File: config.mk
export PLATFORM = asap7
export DESIGN_NAME = arp_scheduler_flat
export DESIGN_NICKNAME = d
export VERILOG_FILES = /design/src/rtl/arp_if.sv /design/src/rtl/arp_scheduler.sv /design/src/flat_wrapper.sv
export SDC_FILE = /design/constraint.sdc
export NUM_CORES = 1
export LEC_CHECK = 0
export BUFFER_PORTS_ARGS = -buffer_cell BUFx2_ASAP7_75t_R
export CAP_MARGIN = 20
export CELL_PAD_IN_SITES_DETAIL_PLACEMENT = 1
export CELL_PAD_IN_SITES_GLOBAL_PLACEMENT = 2
export CORE_MARGIN = 1
export CORE_UTILIZATION = 39
export CORNER = TC
export DETAILED_ROUTE_END_ITERATION = 8
export PLACE_DENSITY = 0.89
export SLEW_MARGIN = 15
export SYNTH_ARGS = -nofsm -noshare
export SYNTH_HDL_FRONTEND = slang
export SYNTH_SLANG_ARGS = --single-unit
File: constraint.sdc
# times in ps, capacitances in fF
create_clock -name clk -period 506 [get_ports clk]
set_input_delay 25.3 -clock clk [delete_from_list [all_inputs] [get_ports clk]]
set_output_delay 25.3 -clock clk [all_outputs]
set_load 1 [all_outputs]
File: src/rtl/arp_if.sv
// Arpeggiator scheduler bus: key/config inputs toward the scheduler, note-select outputs back.
interface arp_if #(
    parameter int unsigned DWELL_W = 20
);
    logic [11:0]        keys;
    logic [3:0]         octave_in;
    logic               enable;
    logic [DWELL_W-1:0] dwell;
    logic [3:0]         note;
    logic [3:0]         octave;
    logic               note_valid;
    logic               step;

    modport master (
        output keys, octave_in, enable, dwell,
        input  note, octave, note_valid, step
    );

    modport slave (
        input  keys, octave_in, enable, dwell,
        output note, octave, note_valid, step
    );
endinterface

File: src/rtl/arp_scheduler.sv
// Arpeggiator scheduler: time-shares one voice across all held keys in pitch order,
// with a per-note dwell time and optional silent gap between notes.
// Optional feature: define ARP_PINGPONG_EN for up/down (ping-pong) traversal;
// undefined gives up-only traversal with wrap.
module arp_scheduler #(
    parameter int unsigned DWELL_W    = 20,
    parameter int unsigned GAP_CYCLES = 0
) (
    input logic  clk,
    input logic  rst_n,
    arp_if.slave bus
);
    localparam int unsigned GAP_W    = (GAP_CYCLES > 1) ? $clog2(GAP_CYCLES) : 1;
    localparam int unsigned GAP_LAST = (GAP_CYCLES > 0) ? GAP_CYCLES - 1 : 0;
    localparam logic [3:0]  SILENT   = 4'hF;

    typedef enum logic [1:0] {IDLE, PLAY, GAP} state_t;

    state_t             state_q, state_d;
    logic [11:0]        key_q;
    logic [11:0]        held;
    logic [3:0]         cur_q, cur_d;
    logic [3:0]         note_q, note_d;
    logic [3:0]         octave_q, octave_d;
    logic               valid_q, valid_d;
    logic               step_q, step_d;
    logic [DWELL_W-1:0] dwell_q, dwell_d;
    logic [DWELL_W-1:0] cnt_q, cnt_d;
    logic [GAP_W-1:0]   gap_q, gap_d;
    logic [DWELL_W-1:0] dwell_eff;
    logic [3:0]         sel_note;
    logic [3:0]         start_note;
    logic               start;
    logic [4:0]         up_hit;
`ifdef ARP_PINGPONG_EN
    logic               dir_q, dir_d;
    logic               sel_dir;
    logic [4:0]         dn_hit;
`endif

    // Smallest held note strictly above cur; bit 4 flags a hit.
    function automatic logic [4:0] first_above(input logic [11:0] h, input logic [3:0] cur);
        logic [4:0] res;
        res = '0;
        for (int i = 11; i >= 0; i--) begin
            if (h[i] && (4'(i) > cur)) res = {1'b1, 4'(i)};
        end
        return res;
    endfunction

    // Largest held note strictly below cur; bit 4 flags a hit.
    function automatic logic [4:0] first_below(input logic [11:0] h, input logic [3:0] cur);
        logic [4:0] res;
        res = '0;
        for (int i = 0; i < 12; i++) begin
            if (h[i] && (4'(i) < cur)) res = {1'b1, 4'(i)};
        end
        return res;
    endfunction

    // Lowest held note number (0 if nothing held).
    function automatic logic [3:0] lowest_held(input logic [11:0] h);
        logic [3:0] res;
        res = '0;
        for (int i = 11; i >= 0; i--) begin
            if (h[i]) res = 4'(i);
        end
        return res;
    endfunction

    // Held-note mask indexed by note number (key bit 11 is note 0).
    always_comb begin
        held = '0;
        for (int n = 0; n < 12; n++) held[n] = key_q[11 - n];
    end

    assign dwell_eff = (bus.dwell == '0) ? DWELL_W'(1) : DWELL_W'(bus.dwell);

    // Next-note choice from the current note and the registered key set.
    always_comb begin
        up_hit = first_above(held, cur_q);
`ifdef ARP_PINGPONG_EN
        dn_hit  = first_below(held, cur_q);
        sel_dir = dir_q;
        sel_note = cur_q;
        if (!dir_q) begin
            if (up_hit[4]) begin
                sel_note = up_hit[3:0];
            end else if (dn_hit[4]) begin
                sel_note = dn_hit[3:0];
                sel_dir  = 1'b1;
            end
        end else begin
            if (dn_hit[4]) begin
                sel_note = dn_hit[3:0];
            end else if (up_hit[4]) begin
                sel_note = up_hit[3:0];
                sel_dir  = 1'b0;
            end
        end
`else
        sel_note = up_hit[4] ? up_hit[3:0] : lowest_held(held);
`endif
    end

    // Next-state and next-output logic.
    always_comb begin
        state_d    = state_q;
        cur_d      = cur_q;
        note_d     = note_q;
        octave_d   = octave_q;
        valid_d    = valid_q;
        step_d     = 1'b0;
        dwell_d    = dwell_q;
        cnt_d      = cnt_q;
        gap_d      = gap_q;
        start      = 1'b0;
        start_note = sel_note;
`ifdef ARP_PINGPONG_EN
        dir_d      = dir_q;
`endif
        case (state_q)
            IDLE: begin
                note_d  = SILENT;
                valid_d = 1'b0;
                cnt_d   = '0;
                gap_d   = '0;
                if (bus.enable && (key_q != '0)) begin
                    start      = 1'b1;
                    start_note = lowest_held(held);
`ifdef ARP_PINGPONG_EN
                    dir_d      = 1'b0;
`endif
                end
            end
            PLAY: begin
                if (!bus.enable || (key_q == '0)) begin
                    state_d = IDLE;
                    note_d  = SILENT;
                    valid_d = 1'b0;
                    cnt_d   = '0;
                end else if (cnt_q == dwell_q - 1'b1) begin
                    if (GAP_CYCLES > 0) begin
                        state_d = GAP;
                        note_d  = SILENT;
                        valid_d = 1'b0;
                        gap_d   = '0;
                    end else begin
                        start = 1'b1;
`ifdef ARP_PINGPONG_EN
                        dir_d = sel_dir;
`endif
                    end
                end else begin
                    cnt_d = cnt_q + 1'b1;
                end
            end
            GAP: begin
                if (!bus.enable || (key_q == '0)) begin
                    state_d = IDLE;
                    gap_d   = '0;
                end else if (gap_q == GAP_W'(GAP_LAST)) begin
                    start = 1'b1;
`ifdef ARP_PINGPONG_EN
                    dir_d = sel_dir;
`endif
                end else begin
                    gap_d = gap_q + 1'b1;
                end
            end
            default: begin
                state_d = IDLE;
                note_d  = SILENT;
                valid_d = 1'b0;
            end
        endcase
        if (start) begin
            state_d  = PLAY;
            cur_d    = start_note;
            note_d   = start_note;
            valid_d  = 1'b1;
            step_d   = 1'b1;
            octave_d = bus.octave_in & 4'h7;
            dwell_d  = dwell_eff;
            cnt_d    = '0;
        end
    end

    // State, key input stage and registered outputs; synchronous active-low reset.
    always_ff @(posedge clk) begin
        if (!rst_n) begin
            state_q  <= IDLE;
            key_q    <= '0;
            cur_q    <= '0;
            note_q   <= SILENT;
            octave_q <= '0;
            valid_q  <= 1'b0;
            step_q   <= 1'b0;
            dwell_q  <= '0;
            cnt_q    <= '0;
            gap_q    <= '0;
`ifdef ARP_PINGPONG_EN
            dir_q    <= 1'b0;
`endif
        end else begin
            state_q  <= state_d;
            key_q    <= bus.keys;
            cur_q    <= cur_d;
            note_q   <= note_d;
            octave_q <= octave_d;
            valid_q  <= valid_d;
            step_q   <= step_d;
            dwell_q  <= dwell_d;
            cnt_q    <= cnt_d;
            gap_q    <= gap_d;
`ifdef ARP_PINGPONG_EN
            dir_q    <= dir_d;
`endif
        end
    end

    assign bus.note       = note_q;
    assign bus.octave     = octave_q;
    assign bus.note_valid = valid_q;
    assign bus.step       = step_q;
endmodule

File: src/flat_wrapper.sv
// flat-port wrapper written by rule: the top's interface ports become plain ports
module arp_scheduler_flat 
#(
    parameter int unsigned DWELL_W    = 20,
    parameter int unsigned GAP_CYCLES = 0
)
  (clk, rst_n, bus_keys, bus_octave_in, bus_enable, bus_dwell, bus_note, bus_octave, bus_note_valid, bus_step);
  arp_if #(.DWELL_W(DWELL_W)) bus_i ();
  input logic clk;
  input logic rst_n;
  input wire logic [$bits(bus_i.keys)-1:0] bus_keys;
  input wire logic [$bits(bus_i.octave_in)-1:0] bus_octave_in;
  input wire logic [$bits(bus_i.enable)-1:0] bus_enable;
  input wire logic [$bits(bus_i.dwell)-1:0] bus_dwell;
  output wire logic [$bits(bus_i.note)-1:0] bus_note;
  output wire logic [$bits(bus_i.octave)-1:0] bus_octave;
  output wire logic [$bits(bus_i.note_valid)-1:0] bus_note_valid;
  output wire logic [$bits(bus_i.step)-1:0] bus_step;
  assign bus_i.keys = bus_keys;
  assign bus_i.octave_in = bus_octave_in;
  assign bus_i.enable = bus_enable;
  assign bus_i.dwell = bus_dwell;
  assign bus_note = bus_i.note;
  assign bus_octave = bus_i.octave;
  assign bus_note_valid = bus_i.note_valid;
  assign bus_step = bus_i.step;
  arp_scheduler #(.DWELL_W(DWELL_W), .GAP_CYCLES(GAP_CYCLES)) u_core (.clk(clk), .rst_n(rst_n), .bus(bus_i));
endmodule
==> results.sh, run 1 <==
export IMPL_final_cell_mix="BUFx2 (71), DFFHQNx1 (66), INVx1 (56)"
export IMPL_synth_compound_area_share_pct=23.0
export IMPL_endpoint_kind="register"
export IMPL_final_nets=548
export IMPL_numPortBuffers=46
export IMPL_p_leak_nw=55.9
export IMPL_yosysWarnings=1
export IMPL_cts_hold_fix_buffers=24
export IMPL_timing_final_crit_share_pct=94.7
export IMPL_grt_usage_pct=7.58
export IMPL_setup_violations=0
export IMPL_clock_sinks=66
export IMPL_syn_to_final_growth_pct=14.3
export IMPL_hold_path_class="in2reg"
export IMPL_rows=44
export IMPL_maxCapViolCount=0
export IMPL_place_area_um2=62.1
export IMPL_gp_congestion=0.541
export IMPL_final_common_cell="BUFx2"
export IMPL_r2r_cells=9
export IMPL_firstDrtPassIters=4
export IMPL_rsz0062_at_grt="false"
export IMPL_start_util_pct=40.3
export IMPL_synthesis_area_um2=58.1
export IMPL_wl_m4_um=63
export IMPL_io_pins=49
export IMPL_synth_fa_ha_area_share_pct=0
export IMPL_maxUsedRoutingLayer="M5"
export IMPL_synth_simple_area_share_pct=25.0
export IMPL_grt_overflow_total=0
export IMPL_r2r_setup_slack_ps=27
export IMPL_place_ws_ps=37.7
export IMPL_status="complete, no violations"
export IMPL_synth_xor_area_share_pct=10.5
export IMPL_setup_slack_ps=26.7
export IMPL_syn_avg_cell_area_um2=0.129
export IMPL_r2r_start="u_core.dwell_q[1]"
export IMPL_wirelength_um=1200
export IMPL_path_class="reg2reg"
export IMPL_clock_fmax_ghz=2.09
export IMPL_instances_no_fill=602
export IMPL_first_global_vias=4309
export IMPL_cts_resized=0
export IMPL_wl_m3_um=577
export IMPL_grt_max_degree=65
export IMPL_grt_pass1_wl_um=1960
export IMPL_min_to="u_core.state_q[0]"
export IMPL_final_area_um2=66.5
export IMPL_htreeDepth=3
export IMPL_die_y_um=14.2
export IMPL_post_place_cells=562
export IMPL_post_cts_setup_buffers=0
export IMPL_max_slew_worst_pin_slew_ps=224
export IMPL_clk_latency_ps=63
export IMPL_cts_max_path_buffers=2
export IMPL_dp_hpwl_um=860
export IMPL_drive_above_1_share_pct=41.6
export IMPL_dr_total_vias=4327
export IMPL_worst_ep_required_time_ps=565
export IMPL_syn_nets=490
export IMPL_drt_iter0_drc=96
export IMPL_wl_m2_um=505
export IMPL_startpoint_type="register"
export IMPL_num_antenna_cells=0
export IMPL_total_power_mw=0.420
export IMPL_ant_nets=0
export IMPL_finClkSkew_ps=3.72
export IMPL_die_w_um=14.2
export IMPL_tns_ps=0
export IMPL_p_per_area_mw_per_mm2=6320
export IMPL_holdPathStages=4
export IMPL_die_area_um2=202
export IMPL_hold_ws_ps=2.78
export IMPL_drt_wirelength_per_cell_um=1.99
export IMPL_ys_seq_elements=66
export IMPL_hold_viol=0
export IMPL_synth_distinct_cells=43
export IMPL_core_area_um2=144
export IMPL_cts_tree="done"
export IMPL_cp_max_fo=27
export IMPL_cts_clk_slew_worst_paths_ps=22
export IMPL_ir_drop_uv=1820
export IMPL_drv_slew=0
export IMPL_drc=0
export IMPL_layout_min_cycle_time_ps=479
export IMPL_ctsRootBufferMaster="BUFx4"
export IMPL_worstHoldStart="bus_enable"
export IMPL_cts_made_buffers=9
export IMPL_slew_headroom_pct=30.1
export IMPL_crit_arrival_ps=538
export IMPL_netlist_instances=451
export IMPL_ys_seq_area_share_pct=33.1
export IMPL_rr_endpoint="u_core.cnt_q[11]"
export IMPL_final_util_pct=46.1
export IMPL_synth_comb_area_leader="simple AND/OR/NAND/NOR gates"
export IMPL_drt_vias_per_instance=7.19
## layout make-up
type                            instances  area [um^2]
Fill cell                             948         77.9
Multi-Input combinational cell        300         34.0
Sequential cell                        66         19.2
Timing Repair Buffer                   75         5.60
Clock buffer                           16         2.60
Tap cell                               88         2.57
Inverter                               56         2.45
Tie cell                                1       0.0437
## cell usage after synthesis
master | count | share of area, %
AO22x1 | 2 | 0.45
AO31x2 | 3 | 1.2
AOI221x1 | 1 | 0.35
AOI22x1 | 1 | 0.25
OR3x1 | 15 | 2.3
INVx1 | 56 | 4.2
NAND2x1 | 11 | 1.7
OA31x2 | 1 | 0.38
OR5x1 | 4 | 0.80
AOI21x1 | 7 | 1.4
NOR2x1 | 8 | 1.2
AND5x2 | 1 | 0.50
XNOR2x1 | 1 | 0.30
OR4x1 | 9 | 1.6
AND4x1 | 18 | 3.2
AOI211x1 | 4 | 1.2
OR2x2 | 6 | 0.90
OAI21x1 | 10 | 2.0
AND5x1 | 20 | 4.0
XOR2x2 | 22 | 6.1
AO32x1 | 2 | 0.40
OA222x2 | 1 | 0.30
OR5x2 | 1 | 0.23
AO21x1 | 40 | 6.0
NOR3x1 | 1 | 0.28
TIELOx1 | 1 | 0.075
DFFHQNx1 | 66 | 33
BUFx6f | 4 | 1.0
OA211x2 | 32 | 6.4
AO33x2 | 2 | 0.50
NAND3x1 | 2 | 0.55
NAND2x2 | 1 | 0.25
BUFx3 | 6 | 0.90
XNOR2x2 | 15 | 4.1
OA21x2 | 3 | 0.53
OAI22x1 | 1 | 0.25
AND3x1 | 18 | 2.7
AO222x2 | 1 | 0.30
BUFx2 | 18 | 2.3
AND2x2 | 31 | 4.7
AND4x2 | 1 | 0.20
OA22x2 | 2 | 0.50
AO221x1 | 2 | 0.50
## sequential cells by signal, indices dropped and copies added (netlist names)
name,cells
u_core.bus.note,4
u_core.bus.note_valid,1
u_core.bus.octave,3
u_core.bus.step,1
u_core.cnt_q,20
u_core.cur_q,4
u_core.dwell_q,20
u_core.key_q,12
u_core.state_q,1
## per-layer routing
| metal | up-vias | global-route usage (%) |
|---|---|---|
| M3 | 161 | 14.6 |
| M1 | 1737 | - |
| M5 | 0 | 3.05 |
| M7 | - | 0 |
| M6 | 0 | 0 |
| M2 | 2380 | 17.6 |
| M4 | 49 | 1.72 |
## logic make-up after synthesis
| group | Yosys count |
|---|---|
| compound gates | 115 |
| xor+xnor | 38 |
| flops | 66 |
| simple gates | 147 |
| other cells | 1 |
| buf+inv | 84 |
## report_power, final
group	switching, mW	leakage (nW)	internal (mW)	total, mW
logic	0.0411	37.5	0.0474	0.0886
clock network	0.0574	3.63	0.101	0.159
registers	0.0103	14.8	0.163	0.173
## worst max-delay path by stage
stage | startpoint | slack (ps) | to
global placement | u_core.dwell_q[1] | 42 | u_core.dwell_q[3]
global route | u_core.dwell_q[1] | 16 | u_core.cnt_q[16]
floorplan | u_core.dwell_q[4] | 79 | u_core.cnt_q[19]
CTS | u_core.dwell_q[1] | 36 | u_core.cnt_q[11]
finish | u_core.dwell_q[1] | 27 | u_core.cnt_q[11]
detailed placement | u_core.dwell_q[1] | 38 | u_core.dwell_q[3]
## critical path, stage by stage (launching register included)
cell and delay, ps:
DFFHQNx1 71, AND4x2 68, AND5x1 50, XNOR2x2 37
XNOR2x2 29, OR3x1 31, OR5x2 58, BUFx6f 31
AND2x2 47, AND5x1 35
Power figures use the tool's default switching activity.
==> run 2: changes to the inputs <==
--- a/config.mk
+++ b/config.mk
@@ -18,3 +18,4 @@
 export SYNTH_ARGS = -nofsm -noshare
 export SYNTH_HDL_FRONTEND = slang
 export SYNTH_SLANG_ARGS = --single-unit
+export TNS_END_PERCENT = 50
==> constraint.sdc (replaced) <==
# times in ps, capacitances in fF
create_clock -name clk -period 506 [get_ports clk]
set_input_delay 126.5 -clock clk [delete_from_list [all_inputs] [get_ports clk]]
set_output_delay 126.5 -clock clk [all_outputs]
set_load 1 [all_outputs]
==> results.sh, run 2 (same netlist as run 1, synthesis figures left out) <==
export IMPL_critical_path_depth=9
export IMPL_max_slew_worst_pin_slew_ps=201
export IMPL_final_common_cell="DFFHQNx1"
export IMPL_setup_slack_ps=25.8
export IMPL_start_util_pct=40.3
export IMPL_cts_clk_slew_worst_paths_ps=21
export IMPL_cp_max_fo=25
export IMPL_min_to="u_core.cnt_q[0]"
export IMPL_drt_wirelength_per_cell_um=2.03
export IMPL_hold_path_class="reg2reg"
export IMPL_r2r_cells=9
export IMPL_core_area_um2=144
export IMPL_seqCellArea_um2=19.2
export IMPL_gp_congestion=0.537
export IMPL_status="complete, no violations"
export IMPL_p_leak_nw=53.1
export IMPL_cts_max_path_buffers=2
export IMPL_drv_slew=0
export IMPL_path_class="reg2reg"
export IMPL_final_util_pct=44.4
export IMPL_place_ws_ps=35.9
export IMPL_num_antenna_cells=0
export IMPL_ctsRootBufferMaster="BUFx4"
export IMPL_die_w_um=14.2
export IMPL_multi_input_area_um2=34.0
export IMPL_worst_ep_required_time_ps=563
export IMPL_drt_vias_per_instance=7.31
export IMPL_cpPeakStageDelay_ps=73
export IMPL_startpoint_type="register"
export IMPL_setup_violations=0
export IMPL_total_power_mw=0.383
export IMPL_htreeDepth=3
export IMPL_final_cell_mix="DFFHQNx1 (66), INVx1 (56), BUFx2 (48)"
export IMPL_clock_fmax_ghz=2.08
export IMPL_grt_usage_pct=7.30
export IMPL_slew_headroom_pct=37.1
export IMPL_worst_path_buf_inv=1
export IMPL_io_pins=49
export IMPL_rsz0062_at_grt="false"
export IMPL_rows=44
export IMPL_grt_overflow_total=0
export IMPL_ant_nets=0
export IMPL_worstHoldStart="u_core.cnt_q[0]"
export IMPL_r2r_start="u_core.dwell_q[1]"
export IMPL_wirelength_um=1170
export IMPL_crit_chain="AND4x2, AND5x1, XNOR2x2, XNOR2x2, OR3x1, OR5x2, BUFx6f, AND2x2, AND5x1"
export IMPL_final_nets=524
export IMPL_tns_ps=0
export IMPL_dp_hpwl_um=872
export IMPL_layout_min_cycle_time_ps=480
export IMPL_endpoint_kind="register"
export IMPL_hold_viol=0
export IMPL_drt_iter0_drc=105
export IMPL_first_global_vias=4193
export IMPL_syn_to_final_growth_pct=10.2
export IMPL_largestRegisters="u_core.cnt_q (20), u_core.dwell_q (20), u_core.key_q (12)"
export IMPL_clk_latency_ps=62
export IMPL_grt_max_degree=65
export IMPL_die_area_um2=202
export IMPL_cts_made_buffers=9
export IMPL_p_per_area_mw_per_mm2=5970
export IMPL_post_cts_setup_buffers=0
export IMPL_cts_hold_fix_buffers=0
export IMPL_holdPathStages=1
export IMPL_r2r_setup_slack_ps=26
export IMPL_rr_endpoint="u_core.cnt_q[14]"
export IMPL_grt_pass1_wl_um=1890
export IMPL_cts_resized=0
export IMPL_slowest_stage="DFFHQNx1"
export IMPL_numPortBuffers=46
export IMPL_ir_drop_uv=1590
export IMPL_cts_tree="done"
export IMPL_dr_total_vias=4220
export IMPL_n_fill_cell=935
export IMPL_firstDrtPassIters=4
export IMPL_drc=0
export IMPL_finClkSkew_ps=3.66
export IMPL_clock_sinks=66
export IMPL_maxCapViolCount=0
export IMPL_timing_final_crit_share_pct=94.9
export IMPL_crit_family="simple AND/OR/NAND/NOR gates"
export IMPL_die_y_um=14.2
export IMPL_drive_above_1_share_pct=38.7
export IMPL_hold_ws_ps=76.0
export IMPL_crit_arrival_ps=537
[run 2: cell types whose count changed in the layout (fill, tap and decap cells not counted)]
cell    before  now
BUFx2       71   48
BUFx24       2    1
BUFx4f       1    2
BUFx10       3    1
[run 2: layout make-up]
class                           count  share of cell area, %
Multi-Input combinational cell    300                   53.0
Sequential cell                    66                   30.0
Timing Repair Buffer               51                   6.01
Tap cell                           88                   4.01
Inverter                           56                   3.82
Clock buffer                       15                   3.03
Tie cell                            1                 0.0683
[run 2: metal layers]
metal  track usage (%)  wire length (um)  vias to the layer above
M1                   -                 -                     1688
M3                14.2               559                      160
M7                   0                 0                        -
M6                   0                 0                        0
M4                1.88                73                       45
M2                16.6               484                     2327
M5                2.87                51                        0
[run 2: stage by stage]
stage / std cells / cell area (um^2)
2_1_floorplan: 451 / 58.1
3_3_place_gp: 562 / 62.1
3_5_place_dp: 562 / 62.1
4_1_cts: 577 / 64.1
5_1_grt: 577 / 64.1
6_report: 577 / 64.1
[run 2: where the power goes]
part	switching, mW	leakage [nW]	total (mW)	internal, mW
Clock	0.0534	2.51	0.124	0.0707
Combinational	0.0402	35.8	0.0853	0.0450
Sequential	0.0105	14.8	0.173	0.163
Total	0.104	53.1	0.383	0.279
[run 2: worst max path at each step]
stage	startpoint	to	slack [ps]
final	u_core.dwell_q[1]	u_core.cnt_q[14]	26
after floorplan	u_core.dwell_q[4]	u_core.cnt_q[19]	79
after global routing	u_core.dwell_q[1]	u_core.cnt_q[17]	20
after CTS	u_core.dwell_q[1]	u_core.cnt_q[14]	34
after detailed placement	u_core.dwell_q[1]	u_core.dwell_q[1]	36
after global placement	u_core.dwell_q[1]	u_core.dwell_q[2]	41
==> run 3: changes to the inputs <==
--- a/config.mk
+++ b/config.mk
@@ -10,10 +10,12 @@
 export CELL_PAD_IN_SITES_DETAIL_PLACEMENT = 1
 export CELL_PAD_IN_SITES_GLOBAL_PLACEMENT = 2
 export CORE_MARGIN = 1
-export CORE_UTILIZATION = 39
+export CORE_UTILIZATION = 42
 export CORNER = TC
 export DETAILED_ROUTE_END_ITERATION = 8
-export PLACE_DENSITY = 0.89
+export HOLD_SLACK_MARGIN = 12.0
+export PLACE_DENSITY = 0.94
+export SETUP_SLACK_MARGIN = 50.0
 export SLEW_MARGIN = 15
 export SYNTH_ARGS = -nofsm -noshare
 export SYNTH_HDL_FRONTEND = slang
==> constraint.sdc (replaced) <==
# times in ps, capacitances in fF
create_clock -name clk -period 554 [get_ports clk]
set_input_delay 138.5 -clock clk [delete_from_list [all_inputs] [get_ports clk]]
set_output_delay 138.5 -clock clk [all_outputs]
set_load 1 [all_outputs]
==> results.sh, run 3 (same netlist as run 1, synthesis figures left out) <==
export IMPL_final_cell_mix="DFFHQNx1 (66), INVx1 (56), BUFx2 (47)"
export IMPL_setup_violations=0
export IMPL_max_slew_worst_pin_slew_ps=213
export IMPL_p_leak_nw=52.8
export IMPL_combPwrFrac_pct=23.9
export IMPL_start_util_pct=42.7
export IMPL_grt_max_degree=65
export IMPL_gp_congestion=0.541
export IMPL_drt_vias_per_instance=7.45
export IMPL_final_util_pct=47.1
export IMPL_status="complete, no violations"
export IMPL_maxCapViolCount=0
export IMPL_htreeDepth=3
export IMPL_worst_ep_required_time_ps=611
export IMPL_slowest_stage="OR5x2"
export IMPL_multi_input_area_um2=34.2
export IMPL_place_area_um2=62.0
export IMPL_hold_path_class="reg2reg"
export IMPL_p_sw_mw=0.0968
export IMPL_tns_ps=0
export IMPL_cts_clk_slew_worst_paths_ps=22
export IMPL_n_fill_cell=884
export IMPL_drt_wirelength_per_cell_um=2.14
export IMPL_drv_slew=0
export IMPL_syn_to_final_growth_pct=10.3
export IMPL_die_y_um=13.8
export IMPL_cp_max_fo=37
export IMPL_io_pins=49
export IMPL_clock_sinks=66
export IMPL_ctsRootBufferMaster="BUFx4"
export IMPL_endpoint_kind="register"
export IMPL_layout_min_cycle_time_ps=488
export IMPL_clk_latency_ps=62
export IMPL_numPortBuffers=46
export IMPL_slew_headroom_pct=33.5
export IMPL_crit_arrival_ps=545
export IMPL_cts_max_path_buffers=2
export IMPL_first_global_vias=4161
export IMPL_dr_total_vias=4311
export IMPL_p_int_mw=0.240
export IMPL_die_area_um2=189
export IMPL_cts_hold_fix_buffers=0
export IMPL_post_place_cells=559
export IMPL_seqCellArea_um2=19.2
export IMPL_die_w_um=13.8
export IMPL_firstDrtPassIters=3
export IMPL_cpPeakStageDelay_ps=88
export IMPL_grt_pass1_wl_um=1950
export IMPL_startpoint_type="register"
export IMPL_drc=0
export IMPL_p_per_area_mw_per_mm2=5260
export IMPL_switching_share_pct=28.7
export IMPL_num_antenna_cells=0
export IMPL_dp_hpwl_um=883
export IMPL_p_clk_share_pct=29.1
export IMPL_rsz0062_at_grt="false"
export IMPL_final_area_um2=64.1
export IMPL_cts_tree="done"
export IMPL_ir_drop_uv=1710
export IMPL_finClkSkew_ps=3.57
export IMPL_grt_usage_pct=7.79
export IMPL_final_common_cell="DFFHQNx1"
export IMPL_timing_final_crit_share_pct=88.2
export IMPL_pwr_share_seq_pct=47.0
export IMPL_instances_no_fill=579
export IMPL_wirelength_um=1240
export IMPL_clock_fmax_ghz=2.05
export IMPL_rows=43
export IMPL_largestRegisters="u_core.cnt_q (20), u_core.dwell_q (20), u_core.key_q (12)"
export IMPL_drive_above_1_share_pct=39.1
export IMPL_path_class="reg2reg"
export IMPL_hold_ws_ps=75.0
export IMPL_grt_overflow_total=0
export IMPL_cpMostUsedCell="AND2x2"
export IMPL_ant_nets=0
export IMPL_hold_viol=0
export IMPL_core_area_um2=136
export IMPL_crit_chain="AND4x2, AND2x2, AND4x1, AND2x2, XNOR2x2, OR5x2, BUFx6f, AO21x1, OA211x2"
export IMPL_cts_made_buffers=9
export IMPL_drt_iter0_drc=132
export IMPL_final_nets=528
==> run 3: cell count changes in the layout (fill, tap and decap cells not counted), sizes merged <==
cell,before,now
INV,56,57
NAND2,12,13
BUF,66,67
AND4,19,20
==> run 3: area by class of cell <==
class	instances	area share (%)
clock buffers	14	2.41
repair buffers	53	6.28
flip-flops and latches	66	30.0
inverters	56	3.82
clock inverters	1	0.114
well taps	86	3.91
tie cells	1	0.0682
multi-input cells	302	53.4
==> run 3: timing repair <==
item / CTS / global route
endpoints found under the setup margin: 0 / 25
setup buffers: 0 / 3
gates resized for setup: 0 / 2
==> run 3: path summary, 6_finish.rpt <==
kind	end	cells past startpoint	slack, ps	from
worst max-delay path	u_core.dwell_q[0]	9	66	u_core.dwell_q[5]
worst min register to register	u_core.bus.note[1]	2	75	u_core.bus.note[1]
worst min-delay path	u_core.bus.note[1]	2	75	u_core.bus.note[1]
worst max register to register	u_core.dwell_q[0]	9	66	u_core.dwell_q[5]
==> run 3: layer usage <==
layer | vias up | routed length, um | track usage (%)
M5 | 0 | 45 | 2.81
M2 | 2393 | 509 | 17.4
M3 | 169 | 607 | 15.9
M6 | 0 | 0 | 0
M4 | 49 | 77 | 1.86
M1 | 1700 | - | -
M7 | - | 0 | 0
==> run 3: critical path, delay by kind of cell, from the launching register on <==
family,cells,cell delay [ps]
AO/OA/AOI/OAI,2,68
XOR/XNOR,1,35
AND/OR/NAND/NOR,5,250
buffers and inverters,1,44
flip-flops,1,72
==> run 3: stage by stage <==
step | power (mW) | worst slack (ps)
2_1_floorplan | 0.231 | 127
3_3_place_gp | 0.240 | 59.5
3_5_place_dp | 0.242 | 57.7
4_1_cts | 0.336 | 58.6
5_1_grt | 0.348 | 53.9
6_report | 0.337 | 65.6
==> run 3: power groups by stage <==
stage / registers [mW] / clock network (mW) / logic [mW]
finish: 0.159 / 0.0981 / 0.0807
global route: 0.159 / 0.104 / 0.0847
CTS: 0.158 / 0.0989 / 0.0783
detailed placement: 0.164 / 0 / 0.0780
global placement: 0.164 / 0 / 0.0769
floorplan: 0.160 / 0 / 0.0705
